This design was run with modified .lib files in place of the original ASAP7 PDK's. Gate delays, capacitances and power were changed (see the excerpt below), so these are not the results of the original ASAP7. The PDK's .lef, .gds and wire RC files are unchanged.

### src/rtl/mem_arbiter_pkg.sv
// Shared types and constants for the instruction/data memory arbiter.
package mem_arbiter_pkg;

    // Arbiter FSM states.
    typedef enum logic [2:0] {
        IDLE   = 3'd0,
        BUSY_I = 3'd1,
        BUSY_D = 3'd2,
        RESP_I = 3'd3,
        RESP_D = 3'd4
    } arb_state_e;

    // Which port owns (or last owned) the shared bus.
    typedef enum logic {
        GNT_I = 1'b0,
        GNT_D = 1'b1
    } grant_e;

    // Byte-strobe encodings shared with the core's data-memory write enables.
    localparam logic [7:0] Byte       = 8'h01;
    localparam logic [7:0] Halfword   = 8'h03;
    localparam logic [7:0] Word       = 8'h0F;
    localparam logic [7:0] Doubleword = 8'hFF;

endpackage

### src/rtl/mem_arbiter_if.sv
// Bundles the fetch port, data port and shared memory bus of the arbiter.
// Handshake: a requester raises x_req with a stable command and holds it
// until the one-cycle x_ready pulse; the arbiter holds m_req with a stable
// command until the bus returns a one-cycle m_ack.
// The master modport is the arbiter's view (it masters the memory bus and
// serves the two core ports); the slave modport is the surrounding core and
// memory.
interface mem_arbiter_if #(
    parameter int ADDR_W = 64,
    parameter int DATA_W = 64
);
    localparam int STRB_W = DATA_W / 8;

    logic              i_req;
    logic [ADDR_W-1:0] i_addr;
    logic [DATA_W-1:0] i_rdata;
    logic              i_ready;

    logic              d_req;
    logic              d_we;
    logic [STRB_W-1:0] d_strb;
    logic [ADDR_W-1:0] d_addr;
    logic [DATA_W-1:0] d_wdata;
    logic [DATA_W-1:0] d_rdata;
    logic              d_ready;

    logic              m_req;
    logic              m_we;
    logic [STRB_W-1:0] m_strb;
    logic [ADDR_W-1:0] m_addr;
    logic [DATA_W-1:0] m_wdata;
    logic [DATA_W-1:0] m_rdata;
    logic              m_ack;
    logic              bus_err;

    modport master (
        input  i_req, i_addr,
        input  d_req, d_we, d_strb, d_addr, d_wdata,
        input  m_rdata, m_ack,
        output i_rdata, i_ready,
        output d_rdata, d_ready,
        output m_req, m_we, m_strb, m_addr, m_wdata,
        output bus_err
    );

    modport slave (
        output i_req, i_addr,
        output d_req, d_we, d_strb, d_addr, d_wdata,
        output m_rdata, m_ack,
        input  i_rdata, i_ready,
        input  d_rdata, d_ready,
        input  m_req, m_we, m_strb, m_addr, m_wdata,
        input  bus_err
    );
endinterface

### src/rtl/mem_wait_timer.sv
// Per-transaction watchdog: counts bus-wait cycles and flags when the next
// counted cycle reaches MAX_WAIT. The counter saturates and never wraps.
module mem_wait_timer #(
    parameter int MAX_WAIT = 255
) (
    input  logic clk,
    input  logic rst,
    input  logic clr_i,
    input  logic en_i,
    output logic expired_o
);
    localparam int CW = $clog2(MAX_WAIT + 1);
    localparam logic [CW-1:0] LIMIT = CW'(MAX_WAIT);
    localparam logic [CW-1:0] LAST  = CW'(MAX_WAIT - 1);

    logic [CW-1:0] cnt_q, cnt_d;

    // Clear wins over counting; hold once the limit is reached.
    always_comb begin
        cnt_d = cnt_q;
        if (clr_i) begin
            cnt_d = '0;
        end else if (en_i && (cnt_q != LIMIT)) begin
            cnt_d = cnt_q + 1'b1;
        end
    end

    // Counter register.
    always_ff @(posedge clk or posedge rst) begin
        if (rst) begin
            cnt_q <= '0;
        end else begin
            cnt_q <= cnt_d;
        end
    end

    // Cycle number cnt_q+1 of the wait is the MAX_WAIT-th one.
    assign expired_o = (cnt_q >= LAST);

endmodule

### src/rtl/mem_arbiter.sv
// Round-robin arbiter of the fetch and load/store ports onto one req/ack
// memory bus, with a watchdog that terminates hung accesses with bus_err.
module mem_arbiter
    import mem_arbiter_pkg::*;
#(
    parameter int ADDR_W   = 64,
    parameter int DATA_W   = 64,
    parameter int MAX_WAIT = 255
) (
    input  logic          clk,
    input  logic          rst,
    mem_arbiter_if.master bus,
    output arb_state_e    state_o
);
    localparam int STRB_W = DATA_W / 8;

    arb_state_e        state_q, state_d;
    grant_e            last_grant_q, last_grant_d;
    logic              m_req_q, m_req_d;
    logic              m_we_q, m_we_d;
    logic [STRB_W-1:0] m_strb_q, m_strb_d;
    logic [ADDR_W-1:0] m_addr_q, m_addr_d;
    logic [DATA_W-1:0] m_wdata_q, m_wdata_d;
    logic [DATA_W-1:0] i_rdata_q, i_rdata_d;
    logic [DATA_W-1:0] d_rdata_q, d_rdata_d;
    logic              i_ready_q, i_ready_d;
    logic              d_ready_q, d_ready_d;
    logic              err_q, err_d;
    logic [DATA_W-1:0] resp_data;
    logic              timer_en, timer_clr, timer_expired;

    // The watchdog runs only while the bus is owned; any other state clears it.
    assign timer_en  = (state_q == BUSY_I) || (state_q == BUSY_D);
    assign timer_clr = !timer_en;

    mem_wait_timer #(.MAX_WAIT(MAX_WAIT)) u_timer (
        .clk       (clk),
        .rst       (rst),
        .clr_i     (timer_clr),
        .en_i      (timer_en),
        .expired_o (timer_expired)
    );

    // Next-state, grant and registered-output values.
    always_comb begin
        state_d      = state_q;
        last_grant_d = last_grant_q;
        m_req_d      = m_req_q;
        m_we_d       = m_we_q;
        m_strb_d     = m_strb_q;
        m_addr_d     = m_addr_q;
        m_wdata_d    = m_wdata_q;
        i_rdata_d    = i_rdata_q;
        d_rdata_d    = d_rdata_q;
        i_ready_d    = 1'b0;
        d_ready_d    = 1'b0;
        err_d        = err_q;
        resp_data    = '0;
        case (state_q)
            IDLE: begin
                err_d = 1'b0;
                // D wins a tie unless it was granted last.
                if (bus.d_req && (!bus.i_req || (last_grant_q == GNT_I))) begin
                    state_d      = BUSY_D;
                    last_grant_d = GNT_D;
                    m_req_d      = 1'b1;
                    m_we_d       = bus.d_we;
                    m_strb_d     = bus.d_strb;
                    m_addr_d     = bus.d_addr;
                    m_wdata_d    = bus.d_wdata;
                end else if (bus.i_req) begin
                    state_d      = BUSY_I;
                    last_grant_d = GNT_I;
                    m_req_d      = 1'b1;
                    m_we_d       = 1'b0;
                    m_strb_d     = '1;
                    m_addr_d     = bus.i_addr;
                    m_wdata_d    = '0;
                end
            end
            BUSY_I, BUSY_D: begin
                // An ack in the expiry cycle still counts as a good completion.
                if (bus.m_ack || timer_expired) begin
                    m_req_d   = 1'b0;
                    err_d     = !bus.m_ack;
                    resp_data = (bus.m_ack && !m_we_q) ? bus.m_rdata : '0;
                    if (state_q == BUSY_I) begin
                        state_d   = RESP_I;
                        i_ready_d = 1'b1;
                        i_rdata_d = resp_data;
                    end else begin
                        state_d   = RESP_D;
                        d_ready_d = 1'b1;
                        d_rdata_d = resp_data;
                    end
                end
            end
            RESP_I, RESP_D: begin
                // Requests still high here are stale; never re-issue them.
                state_d = IDLE;
                err_d   = 1'b0;
            end
            default: begin
                state_d = IDLE;
            end
        endcase
    end

    // FSM state and round-robin history.
    always_ff @(posedge clk or posedge rst) begin
        if (rst) begin
            state_q      <= IDLE;
            last_grant_q <= GNT_I;
        end else begin
            state_q      <= state_d;
            last_grant_q <= last_grant_d;
        end
    end

    // Registered bus command, responses and error flag.
    always_ff @(posedge clk or posedge rst) begin
        if (rst) begin
            m_req_q   <= 1'b0;
            m_we_q    <= 1'b0;
            m_strb_q  <= '0;
            m_addr_q  <= '0;
            m_wdata_q <= '0;
            i_rdata_q <= '0;
            d_rdata_q <= '0;
            i_ready_q <= 1'b0;
            d_ready_q <= 1'b0;
            err_q     <= 1'b0;
        end else begin
            m_req_q   <= m_req_d;
            m_we_q    <= m_we_d;
            m_strb_q  <= m_strb_d;
            m_addr_q  <= m_addr_d;
            m_wdata_q <= m_wdata_d;
            i_rdata_q <= i_rdata_d;
            d_rdata_q <= d_rdata_d;
            i_ready_q <= i_ready_d;
            d_ready_q <= d_ready_d;
            err_q     <= err_d;
        end
    end

    assign bus.m_req   = m_req_q;
    assign bus.m_we    = m_we_q;
    assign bus.m_strb  = m_strb_q;
    assign bus.m_addr  = m_addr_q;
    assign bus.m_wdata = m_wdata_q;
    assign bus.i_rdata = i_rdata_q;
    assign bus.i_ready = i_ready_q;
    assign bus.d_rdata = d_rdata_q;
    assign bus.d_ready = d_ready_q;
    assign bus.bus_err = err_q;
    assign state_o     = state_q;

endmodule

### src/flat_wrapper.sv
// flat-port wrapper written by rule: the top's interface ports become plain ports
module mem_arbiter_flat import mem_arbiter_pkg::*;
#(
    parameter int ADDR_W   = 64,
    parameter int DATA_W   = 64,
    parameter int MAX_WAIT = 255
)
  (clk, rst, state_o, bus_i_req, bus_i_addr, bus_d_req, bus_d_we, bus_d_strb, bus_d_addr, bus_d_wdata, bus_m_rdata, bus_m_ack, bus_i_rdata, bus_i_ready, bus_d_rdata, bus_d_ready, bus_m_req, bus_m_we, bus_m_strb, bus_m_addr, bus_m_wdata, bus_bus_err);
  mem_arbiter_if #(.ADDR_W(ADDR_W), .DATA_W(DATA_W)) bus_i ();
  input  logic clk;
  input  logic rst;
  output arb_state_e state_o;
  input wire logic [$bits(bus_i.i_req)-1:0] bus_i_req;
  input wire logic [$bits(bus_i.i_addr)-1:0] bus_i_addr;
  input wire logic [$bits(bus_i.d_req)-1:0] bus_d_req;
  input wire logic [$bits(bus_i.d_we)-1:0] bus_d_we;
  input wire logic [$bits(bus_i.d_strb)-1:0] bus_d_strb;
  input wire logic [$bits(bus_i.d_addr)-1:0] bus_d_addr;
  input wire logic [$bits(bus_i.d_wdata)-1:0] bus_d_wdata;
  input wire logic [$bits(bus_i.m_rdata)-1:0] bus_m_rdata;
  input wire logic [$bits(bus_i.m_ack)-1:0] bus_m_ack;
  output wire logic [$bits(bus_i.i_rdata)-1:0] bus_i_rdata;
  output wire logic [$bits(bus_i.i_ready)-1:0] bus_i_ready;
  output wire logic [$bits(bus_i.d_rdata)-1:0] bus_d_rdata;
  output wire logic [$bits(bus_i.d_ready)-1:0] bus_d_ready;
  output wire logic [$bits(bus_i.m_req)-1:0] bus_m_req;
  output wire logic [$bits(bus_i.m_we)-1:0] bus_m_we;
  output wire logic [$bits(bus_i.m_strb)-1:0] bus_m_strb;
  output wire logic [$bits(bus_i.m_addr)-1:0] bus_m_addr;
  output wire logic [$bits(bus_i.m_wdata)-1:0] bus_m_wdata;
  output wire logic [$bits(bus_i.bus_err)-1:0] bus_bus_err;
  assign bus_i.i_req = bus_i_req;
  assign bus_i.i_addr = bus_i_addr;
  assign bus_i.d_req = bus_d_req;
  assign bus_i.d_we = bus_d_we;
  assign bus_i.d_strb = bus_d_strb;
  assign bus_i.d_addr = bus_d_addr;
  assign bus_i.d_wdata = bus_d_wdata;
  assign bus_i.m_rdata = bus_m_rdata;
  assign bus_i.m_ack = bus_m_ack;
  assign bus_i_rdata = bus_i.i_rdata;
  assign bus_i_ready = bus_i.i_ready;
  assign bus_d_rdata = bus_i.d_rdata;
  assign bus_d_ready = bus_i.d_ready;
  assign bus_m_req = bus_i.m_req;
  assign bus_m_we = bus_i.m_we;
  assign bus_m_strb = bus_i.m_strb;
  assign bus_m_addr = bus_i.m_addr;
  assign bus_m_wdata = bus_i.m_wdata;
  assign bus_bus_err = bus_i.bus_err;
  mem_arbiter #(.ADDR_W(ADDR_W), .DATA_W(DATA_W), .MAX_WAIT(MAX_WAIT)) u_core (.clk(clk), .rst(rst), .bus(bus_i), .state_o(state_o));
endmodule
### config.mk
export PLATFORM = asap7
export DESIGN_NAME = mem_arbiter_flat
export DESIGN_NICKNAME = d
export VERILOG_FILES = /design/src/rtl/mem_arbiter_pkg.sv /design/src/rtl/mem_arbiter_if.sv /design/src/rtl/mem_wait_timer.sv /design/src/rtl/mem_arbiter.sv /design/src/flat_wrapper.sv
export SDC_FILE = /design/constraint.sdc
export NUM_CORES = 1
export LEC_CHECK = 0
export ABC_AREA = 0
export BUFFER_PORTS_ARGS = -buffer_cell BUFx2_ASAP7_75t_R
export CORE_ASPECT_RATIO = 0.5
export CORE_UTILIZATION = 50
export CORNER = TC
export DETAILED_ROUTE_END_ITERATION = 10
export PLACE_DENSITY = 0.8
export RECOVER_POWER = 50
export SKIP_CTS_REPAIR_TIMING = 1
export SYNTH_ARGS = -nofsm -noshare
export SYNTH_HDL_FRONTEND = slang
export SYNTH_SLANG_ARGS = --single-unit
export TC_NLDM_LIB_FILES = /design/modified/asap7sc7p5t_AO_RVT_TT_nldm_211120.lib /design/modified/asap7sc7p5t_INVBUF_RVT_TT_nldm_220122.lib /design/modified/asap7sc7p5t_OA_RVT_TT_nldm_211120.lib /design/modified/asap7sc7p5t_SIMPLE_RVT_TT_nldm_211120.lib /design/modified/asap7sc7p5t_SEQ_RVT_TT_nldm_220123.lib
### constraint.sdc
# times in ps, capacitances in fF
create_clock -name clk -period 1890 [get_ports clk]
set_input_delay 94.5 -clock clk [delete_from_list [all_inputs] [get_ports clk]]
set_output_delay 94.5 -clock clk [all_outputs]
set_load 5 [all_outputs]
### asap7_excerpts/config.mk
# Some lines of asap7/config.mk
# The design's config.mk overrides what is set with ?=.
export DONT_USE_CELLS          = *x1p*_ASAP7* *xp*_ASAP7*
export DONT_USE_CELLS          += SDF* ICG*
export IO_PLACER_H             ?= M4
export IO_PLACER_V             ?= M5
export PLACE_DENSITY ?= 0.60
export MIN_ROUTING_LAYER       ?= M2
export MIN_CLK_ROUTING_LAYER   ?= M4
export MAX_ROUTING_LAYER       ?= M7
### asap7_excerpts/tech.lef
# Some lines of asap7/lef/asap7_tech_1x_201209.lef
LAYER M1
  TYPE ROUTING ;
  DIRECTION VERTICAL ;
  PITCH 0.036 ;
  WIDTH 0.018 ;
END M1
LAYER M2
  TYPE ROUTING ;
  DIRECTION HORIZONTAL ;
  WIDTH 0.018 ;
  PITCH 0.045 0.036 ;
END M2
LAYER M3
  TYPE ROUTING ;
  DIRECTION VERTICAL ;
  PITCH 0.036 ;
  WIDTH 0.018 ;
END M3
LAYER M4
  TYPE ROUTING ;
  DIRECTION HORIZONTAL ;
  PITCH 0.048 ;
  WIDTH 0.024 ;
END M4
LAYER M5
  TYPE ROUTING ;
  DIRECTION VERTICAL ;
  PITCH 0.048 ;
  WIDTH 0.024 ;
END M5
LAYER M6
  TYPE ROUTING ;
  DIRECTION HORIZONTAL ;
  PITCH 0.064 ;
  WIDTH 0.032 ;
END M6
LAYER M7
  TYPE ROUTING ;
  DIRECTION VERTICAL ;
  PITCH 0.064 ;
  WIDTH 0.032 ;
  TYPE ROUTING ;
  DIRECTION VERTICAL ;
END M7
# Some lines of asap7/lef/asap7sc7p5t_28_R_1x_220121a.lef
SITE asap7sc7p5t
  CLASS CORE ;
  SIZE 0.054 BY 0.270 ;
END asap7sc7p5t
### asap7_excerpts/setRC.tcl
# Some lines of asap7/setRC.tcl
# kohm/um and fF/um, for estimates until the routed wires are extracted.
set_layer_rc -layer M2 -resistance 4.62311E-02 -capacitance 1.84542E-01
set_layer_rc -layer M3 -resistance 3.63251E-02 -capacitance 1.53955E-01
set_layer_rc -layer M4 -resistance 2.03083E-02 -capacitance 1.89434E-01
set_layer_rc -layer M5 -resistance 1.93005E-02 -capacitance 1.71593E-01
set_layer_rc -layer M6 -resistance 1.18619E-02 -capacitance 1.76146E-01
set_layer_rc -layer M7 -resistance 1.25311E-02 -capacitance 1.47030E-01
set_wire_rc -signal -resistance 3.23151E-02 -capacitance 1.73323E-01
set_wire_rc -clock -resistance 5.13971E-02 -capacitance 1.44549E-01
### asap7_excerpts/modified/cells.lib
/* modified .lib: these are not the original PDK's values */
/* Excerpt of the modified library that the flow read. It holds, for a selection of cell families,
   the type with the most instances after synthesis (run 1). It also covers part of the worst setup
   path after synthesis (run 1). Delay tables are given for some arcs of that path, cut to the rows
   and columns near its slews and loads. Further tables are examples, with their first few index
   points only. All files have the units and conditions of the first. Other cells, attributes and
   tables are omitted. */
/* /design/modified/asap7sc7p5t_AO_RVT_TT_nldm_211120.lib (modified) */
library (asap7sc7p5t_AO_RVT_TT_nldm_211120) {
  delay_model : table_lookup;
  capacitive_load_unit (1,ff);
  leakage_power_unit : "1pW";
  time_unit : "1ps";
  voltage_unit : "1V";
  input_threshold_pct_fall : 50;
  input_threshold_pct_rise : 50;
  nom_voltage : 0.7;
  output_threshold_pct_fall : 50;
  output_threshold_pct_rise : 50;
  slew_lower_threshold_pct_fall : 10;
  slew_lower_threshold_pct_rise : 10;
  slew_upper_threshold_pct_fall : 90;
  slew_upper_threshold_pct_rise : 90;
  lu_table_template (delay_template_7x7_x1) {
    variable_1 : input_net_transition;
    variable_2 : total_output_net_capacitance;
  }
  power_lut_template (power_template_7x7_x1) {
    variable_1 : input_transition_time;
    variable_2 : total_output_net_capacitance;
  }
  cell (AO21x1_ASAP7_75t_R) {
    area : 0.08748;
    leakage_power () {
      value : 89.7864;
    }
    pin (Y) {
      direction : output;
      function : "(A1 * A2) + (B)";
      max_capacitance : 46.08;
      timing () {
        related_pin : "A1";
        timing_sense : positive_unate;
        timing_type : combinational;
        cell_rise (delay_template_7x7_x1) {
          index_1 ("5, 10, 20");
          index_2 ("0.72, 1.44");
          values ( \
            "16.1554, 19.3262", \
            "17.2288, 20.3982", \
            "19.2007, 22.3734" \
          );
        }
      }
      internal_power () {
        related_pin : "B";
        when : "(!A1 * !A2)";
        rise_power (power_template_7x7_x1) {
          index_1 ("5, 10");
          index_2 ("0.72, 1.44, 2.88");
          values ( \
            "0.0677182, 0.0704344, 0.0726582", \
            "0.064931, 0.0674938, 0.0697993" \
          );
        }
      }
    }
    pin (A1) {
      direction : input;
      capacitance : 0.572706;
    }
    pin (A2) {
      direction : input;
      capacitance : 0.587121;
    }
    pin (B) {
      direction : input;
      capacitance : 0.587859;
    }
  }
}
/* /design/modified/asap7sc7p5t_INVBUF_RVT_TT_nldm_220122.lib (modified) */
library (asap7sc7p5t_INVBUF_RVT_TT_nldm_211120) {
  lu_table_template (delay_template_7x7_x1) {
    variable_1 : input_net_transition;
    variable_2 : total_output_net_capacitance;
  }
  cell (BUFx2_ASAP7_75t_R) {
    area : 0.0729;
    leakage_power () {
      value : 106.412;
    }
    pin (Y) {
      direction : output;
      function : "A";
      max_capacitance : 92.16;
      timing () {
        related_pin : "A";
        timing_sense : positive_unate;
        timing_type : combinational;
        cell_rise (delay_template_7x7_x1) {
          index_1 ("20, 40, 80");
          index_2 ("1.44, 2.88, 5.76");
          values ( \
            "25.7609, 29.5974, 36.5807", \
            "32.0498, 36.0064, 43.0626", \
            "40.5716, 44.6461, 51.7534" \
          );
        }
      }
    }
    pin (A) {
      direction : input;
      capacitance : 0.427423;
    }
  }
  cell (BUFx3_ASAP7_75t_R) {
    area : 0.08748;
    pin (Y) {
      direction : output;
      function : "A";
      max_capacitance : 92.16;
      timing () {
        related_pin : "A";
        timing_sense : positive_unate;
        timing_type : combinational;
        cell_rise (delay_template_7x7_x1) {
          index_1 ("20, 40, 80");
          index_2 ("2.88, 5.76, 11.52");
          values ( \
            "26.4139, 31.2748, 40.323", \
            "32.56, 37.5022, 46.6645", \
            "40.8994, 45.8874, 55.0567" \
          );
        }
        cell_fall (delay_template_7x7_x1) {
          index_1 ("10, 20, 40");
          index_2 ("1.44, 2.88, 5.76");
          values ( \
            "21.2662, 23.857, 28.2154", \
            "25.5461, 28.1142, 32.4484", \
            "32.7452, 35.4468, 39.9248" \
          );
        }
      }
    }
    pin (A) {
      direction : input;
      capacitance : 0.503672;
    }
  }
  cell (INVx1_ASAP7_75t_R) {
    area : 0.04374;
    leakage_power () {
      value : 21.9983;
    }
    pin (Y) {
      direction : output;
      function : "!A";
      max_capacitance : 46.08;
      timing () {
        related_pin : "A";
        timing_sense : negative_unate;
        timing_type : combinational;
        cell_rise (delay_template_7x7_x1) {
          index_1 ("10, 20");
          index_2 ("0.72, 1.44, 2.88");
          values ( \
            "10.7872, 14.4037, 21.468", \
            "14.3756, 18.9331, 26.2441" \
          );
        }
      }
    }
    pin (A) {
      direction : input;
      capacitance : 0.51454;
    }
  }
}
/* /design/modified/asap7sc7p5t_OA_RVT_TT_nldm_211120.lib (modified) */
library (asap7sc7p5t_OA_RVT_TT_nldm_211120) {
  lu_table_template (delay_template_7x7_x1) {
    variable_1 : input_net_transition;
    variable_2 : total_output_net_capacitance;
  }
  cell (OA21x2_ASAP7_75t_R) {
    area : 0.10206;
    leakage_power () {
      value : 138.701;
    }
    pin (Y) {
      direction : output;
      function : "(A1 * B) + (A2 * B)";
      max_capacitance : 92.16;
      timing () {
        related_pin : "A1";
        timing_sense : positive_unate;
        timing_type : combinational;
        cell_rise (delay_template_7x7_x1) {
          index_1 ("5, 10");
          index_2 ("1.44, 2.88");
          values ( \
            "16.8279, 19.7702", \
            "18.0413, 20.9815" \
          );
        }
      }
    }
    pin (A1) {
      direction : input;
      capacitance : 0.554684;
    }
    pin (A2) {
      direction : input;
      capacitance : 0.584891;
    }
    pin (B) {
      direction : input;
      capacitance : 0.572654;
    }
  }
}
/* /design/modified/asap7sc7p5t_SIMPLE_RVT_TT_nldm_211120.lib (modified) */
library (asap7sc7p5t_SIMPLE_RVT_TT_nldm_211120) {
  lu_table_template (delay_template_7x7_x1) {
    variable_1 : input_net_transition;
    variable_2 : total_output_net_capacitance;
  }
  power_lut_template (power_template_7x7_x1) {
    variable_1 : input_transition_time;
    variable_2 : total_output_net_capacitance;
  }
  cell (AND5x1_ASAP7_75t_R) {
    area : 0.11664;
    leakage_power () {
      value : 67.4525;
    }
    pin (Y) {
      direction : output;
      function : "(A * B * C * D * E)";
      max_capacitance : 368.64;
      timing () {
        related_pin : "A";
        timing_sense : positive_unate;
        timing_type : combinational;
        cell_rise (delay_template_7x7_x1) {
          index_1 ("5, 10");
          index_2 ("5.76, 11.52, 23.04");
          values ( \
            "64.4249, 91.9576, 145.39", \
            "65.7235, 93.2398, 146.719" \
          );
        }
      }
      internal_power () {
        related_pin : "E";
        rise_power (power_template_7x7_x1) {
          index_1 ("5, 10, 20");
          index_2 ("5.76, 11.52");
          values ( \
            "0.0659142, 0.0675057", \
            "0.0649253, 0.0665281", \
            "0.0633783, 0.0650695" \
          );
        }
      }
    }
    pin (A) {
      direction : input;
      capacitance : 0.484527;
    }
    pin (B) {
      direction : input;
      capacitance : 0.439602;
    }
    pin (C) {
      direction : input;
      capacitance : 0.43873;
    }
    pin (D) {
      direction : input;
      capacitance : 0.440083;
    }
    pin (E) {
      direction : input;
      capacitance : 0.474723;
    }
  }
  cell (NAND2x1_ASAP7_75t_R) {
    area : 0.08748;
    leakage_power () {
      value : 41.9683;
    }
    pin (Y) {
      direction : output;
      function : "(!A) + (!B)";
      max_capacitance : 46.08;
      timing () {
        related_pin : "A";
        timing_sense : negative_unate;
        timing_type : combinational;
        cell_rise (delay_template_7x7_x1) {
          index_1 ("5, 10, 20");
          index_2 ("0.72, 1.44, 2.88");
          values ( \
            "8.92431, 11.4735, 16.4456", \
            "10.3995, 13.0324, 17.9879", \
            "13.5456, 16.1289, 21.1458" \
          );
        }
      }
    }
    pin (A) {
      direction : input;
      capacitance : 0.861459;
    }
    pin (B) {
      direction : input;
      capacitance : 0.861588;
    }
  }
  cell (NOR3x1_ASAP7_75t_R) {
    area : 0.16038;
    leakage_power () {
      value : 40.285;
    }
    pin (Y) {
      direction : output;
      function : "(!A * !B * !C)";
      max_capacitance : 46.08;
      timing () {
        related_pin : "A";
        timing_sense : negative_unate;
        timing_type : combinational;
        cell_rise (delay_template_7x7_x1) {
          index_1 ("5, 10");
          index_2 ("0.72, 1.44, 2.88");
          values ( \
            "9.80478, 13.0017, 19.2115", \
            "11.2458, 14.5313, 20.6951" \
          );
        }
      }
    }
    pin (A) {
      direction : input;
      capacitance : 0.960563;
    }
    pin (B) {
      direction : input;
      capacitance : 0.933093;
    }
    pin (C) {
      direction : input;
      capacitance : 0.901696;
    }
  }
  cell (OR4x1_ASAP7_75t_R) {
    area : 0.10206;
    leakage_power () {
      value : 51.5196;
    }
    pin (Y) {
      direction : output;
      function : "(A) + (B) + (C) + (D)";
      max_capacitance : 46.08;
      timing () {
        related_pin : "A";
        timing_sense : positive_unate;
        timing_type : combinational;
        cell_rise (delay_template_7x7_x1) {
          index_1 ("5, 10, 20");
          index_2 ("0.72, 1.44, 2.88");
          values ( \
            "13.0916, 16.0653, 21.7136", \
            "14.7357, 17.6953, 23.3489", \
            "17.5631, 20.5245, 26.1854" \
          );
        }
      }
    }
    pin (A) {
      direction : input;
      capacitance : 0.625984;
    }
    pin (B) {
      direction : input;
      capacitance : 0.579448;
    }
    pin (C) {
      direction : input;
      capacitance : 0.575166;
    }
    pin (D) {
      direction : input;
      capacitance : 0.595594;
    }
  }
  cell (TIEHIx1_ASAP7_75t_R) {
    area : 0.04374;
    leakage_power () {
      value : 0.447185;
    }
    pin (H) {
      direction : output;
      function : "1";
    }
  }
  cell (XNOR2x2_ASAP7_75t_R) {
    area : 0.16038;
    leakage_power () {
      value : 115.903;
    }
    pin (Y) {
      direction : output;
      function : "(A * B) + (!A * !B)";
      max_capacitance : 92.16;
      timing () {
        related_pin : "A";
        timing_sense : positive_unate;
        timing_type : combinational;
        when : "B";
        cell_rise (delay_template_7x7_x1) {
          index_1 ("5, 10");
          index_2 ("1.44, 2.88, 5.76");
          values ( \
            "27.2598, 31.8603, 39.7608", \
            "28.6971, 33.297, 41.199" \
          );
        }
      }
    }
    pin (A) {
      direction : input;
      capacitance : 0.719765;
    }
    pin (B) {
      direction : input;
      capacitance : 0.695858;
    }
  }
}
/* /design/modified/asap7sc7p5t_SEQ_RVT_TT_nldm_220123.lib (modified) */
library (asap7sc7p5t_SEQ_RVT_TT_nldm_220123) {
  lu_table_template (delay_template_7x7) {
    variable_1 : input_net_transition;
    variable_2 : total_output_net_capacitance;
  }
  power_lut_template (passive_power_template_7x1) {
    variable_1 : input_transition_time;
  }
  cell (DFFASRHQNx1_ASAP7_75t_R) {
    area : 0.37908;
    leakage_power () {
      value : 201.988;
    }
    pin (QN) {
      direction : output;
      function : "IQN";
      max_capacitance : 46.08;
      timing () {
        related_pin : "CLK";
        timing_sense : non_unate;
        timing_type : rising_edge;
        cell_fall (delay_template_7x7) {
          index_1 ("5, 10, 20");
          index_2 ("0.72, 1.44, 2.88");
          values ( \
            "40.8067, 45.3437, 52.4286", \
            "42.1417, 46.6892, 53.7774", \
            "44.7605, 49.3092, 56.3988" \
          );
        }
      }
    }
    pin (CLK) {
      direction : input;
      capacitance : 0.3194;
      internal_power () {
        when : "(!D * !RESETN * !SETN * !QN)";
        rise_power (passive_power_template_7x1) {
          index_1 ("5, 10");
          values ( \
            "0.162879, 0.161106" \
          );
        }
      }
    }
    pin (D) {
      direction : input;
      capacitance : 0.387559;
    }
    pin (RESETN) {
      direction : input;
      capacitance : 0.510455;
    }
    pin (SETN) {
      direction : input;
      capacitance : 0.74482;
    }
    ff (IQN,IQNN) {
      clear : "!SETN";
      clocked_on : "CLK";
      next_state : "!D";
      preset : "!RESETN";
    }
  }
}
The following results are with the modified .lib, not the original.
Use of the excerpt's cells after synthesis (run 1) --
Cells by type:
- INVx1 | count 288, area of all instances 12.597 µm²
- DFFASRHQNx1 | count 281, area of all instances 106.521 µm²
- AO21x1 | count 194, area of all instances 16.971 µm²
- AND5x1 | count 128, area of all instances 14.930 µm²
- BUFx2 | count 118, area of all instances 8.602 µm²
- OA21x2 | count 72, area of all instances 7.348 µm²
- NAND2x1 | count 68, area of all instances 5.949 µm²
- BUFx3 | count 8, area of all instances 0.700 µm²
- OR4x1 | count 3, area of all instances 0.306 µm²
- NOR3x1 | count 2, area of all instances 0.321 µm²
- XNOR2x2 | count 2, area of all instances 0.321 µm²
- TIEHIx1 | count 1, area of all instances 0.044 µm²
- types not in the excerpt (16) | count 177, area of all instances 20.587 µm²
- total | count 1342, area of all instances 195.197 µm²

Cell delays on the worst setup path before layout (run 1) --
OpenSTA, ideal clock, no wires.
Launch: kind register -> output, clock arrival at the launching flip-flop 0.0 ps
Arcs:
- DFFASRHQNx1 | pins CLK->QN, edges rise->fall, slew at the input 0.0 ps, output load 0.50 fF, arc delay 38.1 ps
- BUFx3 | pins A->Y, edges fall->fall, slew at the input 15.0 ps, output load 4.65 fF, arc delay 28.7 ps
- INVx1 | pins A->Y, edges fall->rise, slew at the input 17.6 ps, output load 1.85 fF, arc delay 19.9 ps
- BUFx2 | pins A->Y, edges rise->rise, slew at the input 25.4 ps, output load 4.42 fF, arc delay 35.1 ps
- BUFx3 | pins A->Y, edges rise->rise, slew at the input 27.2 ps, output load 9.06 fF, arc delay 38.7 ps
At the end point: data arrival time 160.5 ps, required time 1795.5 ps, path slack 1635.0 ps

The following results are with the modified .lib, not the original.
==> summary.md, run 1 <==
| Metric | Value |
|---|---|
| Pin count of the biggest net entering global routing | 142 |
| Per-cell routed wire length | 2.48 um |
| Worst-path clk slew | 18 ps |
| Syn. warnings | 1 |
| Crit-path max FO | approximately 120 |
| Site Rows | 51 |
| FF-to-FF End | u_core.bus.m_wdata[29] |
| Hold path depth | 2 |
| Final setup fails | 0 |
| Most frequent cells in the layout | 545 x BUFx2, 285 x INVx1, 281 x DFFASRHQNx1, 281 x TIEHIx1, 194 x AO21x1 |
| Synth top area cells | DFFASRHQNx1 55%, AO21x1 8.7%, AND5x1 7.6% |
| Vias in the first global route | around 15000 |
| GRT Total Usage | 13.2% |
| DIE HEIGHT | ~16 um |
| CTS tree | built |
| Rel. slew slack | -98.7% |
| Clk buf depth | 3 |
| Design area | between 200 and 250 um2 |
| Worst Setup Start Kind | primary input |
| Critical Path Start | rst |
| Yosys top cell area share | between 50% and 60% |
| Vias/cell | roughly 7.5 |
| Sink Count | between 200 and 300 |
| WP data required | 2000 ps |
| Slowest cell on crit path | INVx1 |
| Most common flop cell mapped by yosys | DFFASRHQNx1 |
| Worst Hold Class | primary input to register |
| Design Power | 0.769 mW |
| Area leader, netlist | DFFASRHQNx1 |
| Via count | 16476 |
| Least-Margin Pin Slew | ~640 ps |
| Area post-placement | approximately 240 um2 |
| Final wirelength | around 5.4 mm |
| DRC Markers | 0 |
| Static Leak | 116 nW |
| RSZ-0062 raised after global routing | no |
| Syn avg cell area | between 0.1 and 0.15 um2 |
| Worst vdd ir | 0.00114 V |
| First-pass GRT wire length | around 8 mm |
| Port Buffers | around 540 |
| Antenna-violating nets left | 0 |
| CP most frequent cell | BUFx2 |
| Min Tclk post-route | a little under 700 ps |
| FF-to-FF Start | u_core.state_o[0] |
| First-pass DRT Iterations | 4 |
| Critical path class | primary input to async pin |
| FMAX | roughly 1500 MHz |
| Period utilization | 36.2% |
| Synth async-reset ratio | 100% |
| Commonest non-fill, non-tap cell in the layout | BUFx2 |
| Die area | approximately 480 um2 |
| R2r setup slk | 1468 ps |
| Reg2reg path depth | 5 |
| CP Data Arrival Time | 793 ps |
| Worst-Skew Late Latency | 93 ps |
| Fraction of layout cells with a size suffix above 1 | 35.8% |
| ANT cells | 0 |
| Clock skew | 6.93 ps |
| P per Cell Area | 3100 nW/um2 |
| Total grt overflow | 0 |
| Sequential fraction of the synthesis area | 54.6% |
| CP peak stage delay | 251 ps |
| Hold worst-path end | u_core.bus.m_wdata[41] |
| Final GP Congestion | 0.604 |
| Syn Inst Count | approximately 1300 |
| Io pins | 542 |
| Core Box Area | around 380 um2 |
| Count of final hold-check violations | 0 |
| Num CTS Buffers | 16 |
| Final #Nets | 2329 |
| Post-synth cell types | 28 |
| Starting Density | 50.9% |
| Max Cap Viol | 1 |
| Initial DRC count | 662 |
| Hold Path Origin | bus_d_wdata[41] |
| Die Width | 29.9 um |
| Status | finished with violations |
| Final setup TNS | 0 ps |
| CP Capture Type | async pin |
| Max Slew Vio Count | between 200 and 250 |
| DP HPWL | 3.81 mm |
| Failing checks | capacitance limit, slew limit |
| CP Cell Sequence | BUFx2 > INVx1 > BUFx2 > BUFx6f |
| Clock root buffer | BUFx8 |
| Synth Register Bits | 281 |
| Mapped cell area | roughly 200 um2 |
| Area Overhead vs Synth | 26.8% |
| H-tree level count | 1 |
-- per-stage QoR --
| stage | hold slack, ps | worst slack (ps) | instances | util (%) |
|---|---|---|---|---|
| 2_1_floorplan | 43.3 | 1123 | 1622 | - |
| 3_3_place_gp | 44.4 | 1438 | 2169 | 62.9 |
| 3_5_place_dp | 44.9 | 1437 | 2169 | 62.9 |
| 4_1_cts | 23.5 | 1462 | 2195 | 64.5 |
| 5_1_grt | 21.1 | 1165 | 2195 | 64.5 |
| 6_report | 25.7 | 1206 | 2195 | 64.5 |
-- worst max-delay path, delay by kind of cell --
family,cells,cell delay [ps]
buffers and inverters,4,549
-- Yosys cell counts, types with 5 or more instances --
master         n
OA211x2       67
AO21x1       194
OA21x2        72
DFFASRHQNx1  281
AND2x2         7
BUFx3          8
INVx1        288
BUFx4f         5
AOI22x1        9
BUFx2        118
NAND2x1       68
AO32x1        65
BUFx6f         6
AND5x1       128
-- area by class of cell --
cell class,instances,area (um2)
Tie cell,281,12.3
Timing Repair Buffer,556,40.9
Inverter,290,12.8
Tap cell,128,3.73
Clock buffer,23,5.76
Sequential cell,281,107
Multi-Input combinational cell,633,65.2
Clock inverter,3,0.467
Fill cell,2190,136
-- flip-flops by register name (all words and copies together) (netlist names) --
register	count
u_core.bus.m_req	1
u_core.bus.m_we	1
u_core.bus.m_addr	64
u_core.bus.i_ready	1
u_core.last_grant_q	1
u_core.bus.m_wdata	64
u_core.bus.d_ready	1
u_core.bus.d_rdata	64
u_core.u_timer.cnt_q	8
u_core.bus.m_strb	8
u_core.state_o	3
u_core.bus.i_rdata	64
u_core.bus.bus_err	1
-- where the power goes --
group / internal (mW) / switching, mW / leakage [nW] / total (mW)
Combinational: 0.130 / 0.334 / 75.7 / 0.464
Clock: 0.0435 / 0.0479 / 7.02 / 0.0914
Sequential: 0.177 / 0.0362 / 33.1 / 0.213
-- kinds of logic after synthesis --
family	share of synthesized area (%)
and+or+nand+nor	11.8
xor gates and xnor gates	0.246
other	0.0224
DFF	54.6
AOI/OAI and AO/OA	21.3
buffers and inverters	12.0
-- per-layer routing --
layer / track usage, % / vias up / routed length [um]
M7: 0 / - / 0
M4: 3.64 / 529 / 655
M3: 27.1 / 1601 / 2680
M1: - / 5775 / -
M5: 7.54 / 2 / 589
M6: 0 / 0 / 0
M2: 26.7 / 8569 / 1510
-- worst max path at each step --
stage,endpoint,slack (ps),cells after the start
floorplan,u_core.bus.bus_err,1123,1
CTS,state_o[0],1462,3
global placement,u_core.bus.d_rdata[38],1438,4
detailed placement,u_core.bus.d_rdata[38],1437,4
global route,u_core.bus.d_rdata[36],1165,4
finish,u_core.bus.d_rdata[36],1206,4
No activity file was read; power rests on OpenSTA's default activity.
==> run 2: changes to the inputs <==
--- a/config.mk
+++ b/config.mk
@@ -8,10 +8,10 @@
 export ABC_AREA = 0
 export BUFFER_PORTS_ARGS = -buffer_cell BUFx2_ASAP7_75t_R
 export CORE_ASPECT_RATIO = 0.5
-export CORE_UTILIZATION = 50
+export CORE_UTILIZATION = 47
 export CORNER = TC
 export DETAILED_ROUTE_END_ITERATION = 10
-export PLACE_DENSITY = 0.8
+export PLACE_DENSITY = 0.79
 export RECOVER_POWER = 50
 export SKIP_CTS_REPAIR_TIMING = 1
 export SYNTH_ARGS = -nofsm -noshare
==> constraint.sdc (replaced) <==
# times in ps, capacitances in fF
create_clock -name clk -period 605 [get_ports clk]
set_input_delay 30.25 -clock clk [delete_from_list [all_inputs] [get_ports clk]]
set_output_delay 30.25 -clock clk [all_outputs]
set_load 5 [all_outputs]
The following results are with the modified .lib, not the original.
==> run 2 against run 1 <==
  * First-iteration DRC count fell by 6.9%
  * Die area rose by 5.8%
  * Via count rose by 16%
  * The flow finishes with violations (hold timing, slew limit)
  * Largest cell class unchanged
==> summary.md, run 2 (synthesis results as in run 1) <==
| Metric | Value |
|---|---|
| Initial DRC count | 616 (was 662) |
| Combinational power share | 61.9% (was 60.4%) |
| CP Data Arrival Time | 476 ps (was 793 ps) |
| Final wirelength | 6.16 mm (was 5.44 mm) |
| ANT cells | 0 (unchanged) |
| Final #Nets | 2771 (was 2329) |
| P per Cell Area | 9010 nW/um2 (was 3100 nW/um2) |
| Internal | 1.17 mW (was 0.350 mW) |
| Clock root buffer | BUFx8 (unchanged) |
| Hold WS | -15.9 ps (was 25.7 ps) |
| Clk buf depth | 3 (unchanged) |
| First-pass DRT Iterations | 4 (unchanged) |
| GRT Total Usage | 12.5% (was 13.2%) |
| Io pins | 542 (unchanged) |
| Vias/cell | 7.21 (was 7.51) |
| Vias in the first global route | 15047 (was 14569) |
| Worst Slack Setup Final | 218 ps (was 1206 ps) |
| Rel. slew slack | -2.84% (was -98.7%) |
| Clock network power share | 11.7% (was 11.9%) |
| Worst Hold Class | primary input to register (unchanged) |
| Num CTS Buffers | 16 (unchanged) |
| Failing checks | hold timing, slew limit (was capacitance limit, slew limit) |
| Antenna-violating nets left | 0 (unchanged) |
| Per-cell routed wire length | 2.33 um (was 2.48 um) |
| Starting Density | 47.4% (was 50.9%) |
| Status | finished with violations (unchanged) |
| Count of final hold-check violations | 71 (was 0) |
| Min Tclk post-route | 387 ps |
| Port Buffers | 541 (unchanged) |
| Final GP Congestion | 0.602 (was 0.604) |
| CTS tree | built (unchanged) |
| Period utilization | roughly 64% |
| Worst-Skew Late Latency | 95 ps (was 93 ps) |
| Max Slew Vio Count | 90 (was 202) |
| Fraction of layout cells with a size suffix above 1 | 47.2% (was 35.8%) |
| Worst Setup Start Kind | register (was primary input) |
| GR Layer Usage M3 | 26.0% (was 27.1%) |
| Total grt overflow | 0 (unchanged) |
| DRC Markers | 0 (unchanged) |
| Final setup TNS | 0 ps (unchanged) |
| CP Capture Type | register (was async pin) |
| CP peak stage delay | 122 ps (was 251 ps) |
| WP data required | 693 ps (was 2000 ps) |
| Area Overhead vs Synth | 43.6% (was 26.8%) |
| Multi-input gate area | 65.2 um2 (unchanged) |
| Most frequent cells in the layout | 986 x BUFx2, 284 x INVx1, 281 x DFFASRHQNx1, 281 x TIEHIx1, 194 x AO21x1 (was 545 x BUFx2, 285 x INVx1, 281 x DFFASRHQNx1, 281 x TIEHIx1, 194 x AO21x1) |
| H-tree level count | 1 (unchanged) |
| RSZ-0062 raised after global routing | no (unchanged) |
| Clock skew | 8.49 ps (was 6.93 ps) |
| Die Width | 30.8 um (was 29.9 um) |
| Die area | 506 um2 (was 478 um2) |
| Max Cap Viol | 0 (was 1) |
| Placed cells | 2175 (was 2169) |
| Layout fillers | 1925 (was 2190) |
| Crit-path max FO | 34 (was 119) |
| Sw Share | 53.9% (was 54.4%) |
| Core Box Area | 412 um2 (was 384 um2) |
| Final setup fails | 0 (unchanged) |
| Design area | 280 um2 (was 248 um2) |
| M4 Usage GRT | 2.98% (was 3.64%) |
| First-pass GRT wire length | 8.13 mm (was 8.12 mm) |
| Site Rows | 53 (was 51) |
| Dpl ws | 208 ps (was 1437 ps) |
| Critical path class | register to register (was primary input to async pin) |
| FMAX | 2580 MHz |
| Sink Count | 281 (unchanged) |
| Area post-placement | 242 um2 (was 241 um2) |
| Via count | 19073 (was 16476) |
| Sequential cell fraction of total power | 26.4% (was 27.7%) |
| Pin count of the biggest net entering global routing | 129 (was 142) |
| DIE HEIGHT | 16.4 um (was 16.0 um) |
| Static Leak | 141 nW (was 116 nW) |
| Commonest non-fill, non-tap cell in the layout | BUFx2 (unchanged) |
| Sw power | 1.36 mW (was 0.418 mW) |
| Least-Margin Pin Slew | 329 ps (was 636 ps) |
| Worst vdd ir | 0.00423 V (was 0.00114 V) |
| Cell Count, Final, Fillers Out | 2644 (was 2195) |
| CP most frequent cell | OR4x1 (was BUFx2) |
| CP Cell Sequence | OR4x1 > OA21x2 > OR4x1 > BUFx6f > AO21x1 (was BUFx2 > INVx1 > BUFx2 > BUFx6f) |
| DP HPWL | 3.92 mm (was 3.81 mm) |
| Slowest cell on crit path | OR4x1 (was INVx1) |
| Global route hottest layer | M3 (unchanged) |
| Final Util | 68.1% (was 64.5%) |
| Grt M2 use | 24.9% (was 26.7%) |
| Worst-path clk slew | 20 ps (was 18 ps) |
| Sequential cell area | 107 um2 (unchanged) |
[run 2: cell types whose count changed in the layout (fill, tap and decap cells not counted), sizes merged]
cell,previous run,this run
INV,292,293
CKINVDC,1,0
BUF,579,1023
[run 2: final cells by class]
cell class,instances,area share (%)
well taps,133,1.38
repair buffers,998,26.2
flip-flops and latches,281,38.0
tie cells,281,4.38
multi-input cells,633,23.2
clock inverters,3,0.0884
inverters,290,4.58
clock buffers,25,2.16
[run 2: stage by stage]
stage                     total power [mW]  hold slack (ps)
final                                 2.53            -15.9
after global routing                  2.61            -20.0
after CTS                             2.41            -40.4
after detailed placement              2.11             44.7
after global placement                2.10             44.6
after floorplan                       1.78             39.1
[run 2: final timing paths]
| kind | endpoint | cells past startpoint | slack (ps) | startpoint |
|---|---|---|---|---|
| worst max-delay path | u_core.bus.i_rdata[45] | 5 | 218 | u_core.u_timer.cnt_q[1] |
| worst min-delay path | u_core.bus.i_rdata[54] | 3 | -16 | bus_m_rdata[54] |
| worst max register to register | u_core.bus.i_rdata[45] | 5 | 218 | u_core.u_timer.cnt_q[1] |
| worst min register to register | u_core.bus.m_req | 1 | 45 | u_core.bus.m_req |
| max in group asynchronous | u_core.bus.m_addr[55] | 5 | 280 | rst |
| min in group asynchronous | u_core.bus.m_wdata[50] | 4 | -3 | rst |
[run 2: per-layer routing]
metal | wire length (um) | up-vias | part of all wire, %
M4 | 678 | 583 | 11
M3 | 3220 | 1915 | 52
M1 | - | 6661 | -
M5 | 611 | 4 | 9.9
M2 | 1640 | 9906 | 27
M7 | 5 | - | 0.081
M6 | 0 | 4 | 0
[run 2: power by group through the flow]
stage                     Clock, mW  Sequential (mW)  Combinational [mW]
after floorplan                   0            0.643                1.14
after global placement            0            0.665                1.44
after detailed placement          0            0.668                1.45
after CTS                     0.296            0.663                1.45
after global routing          0.312            0.678                1.62
final                         0.296            0.667                1.56
[run 2: worst max-delay path: cells and delay by family, from the launching register on]
| family | cells | cell delay, ps |
|---|---|---|
| AO/OA/AOI/OAI | 2 | 56 |
| buffers and inverters | 1 | 75 |
| flip-flops | 1 | 58 |
| AND/OR/NAND/NOR | 2 | 172 |
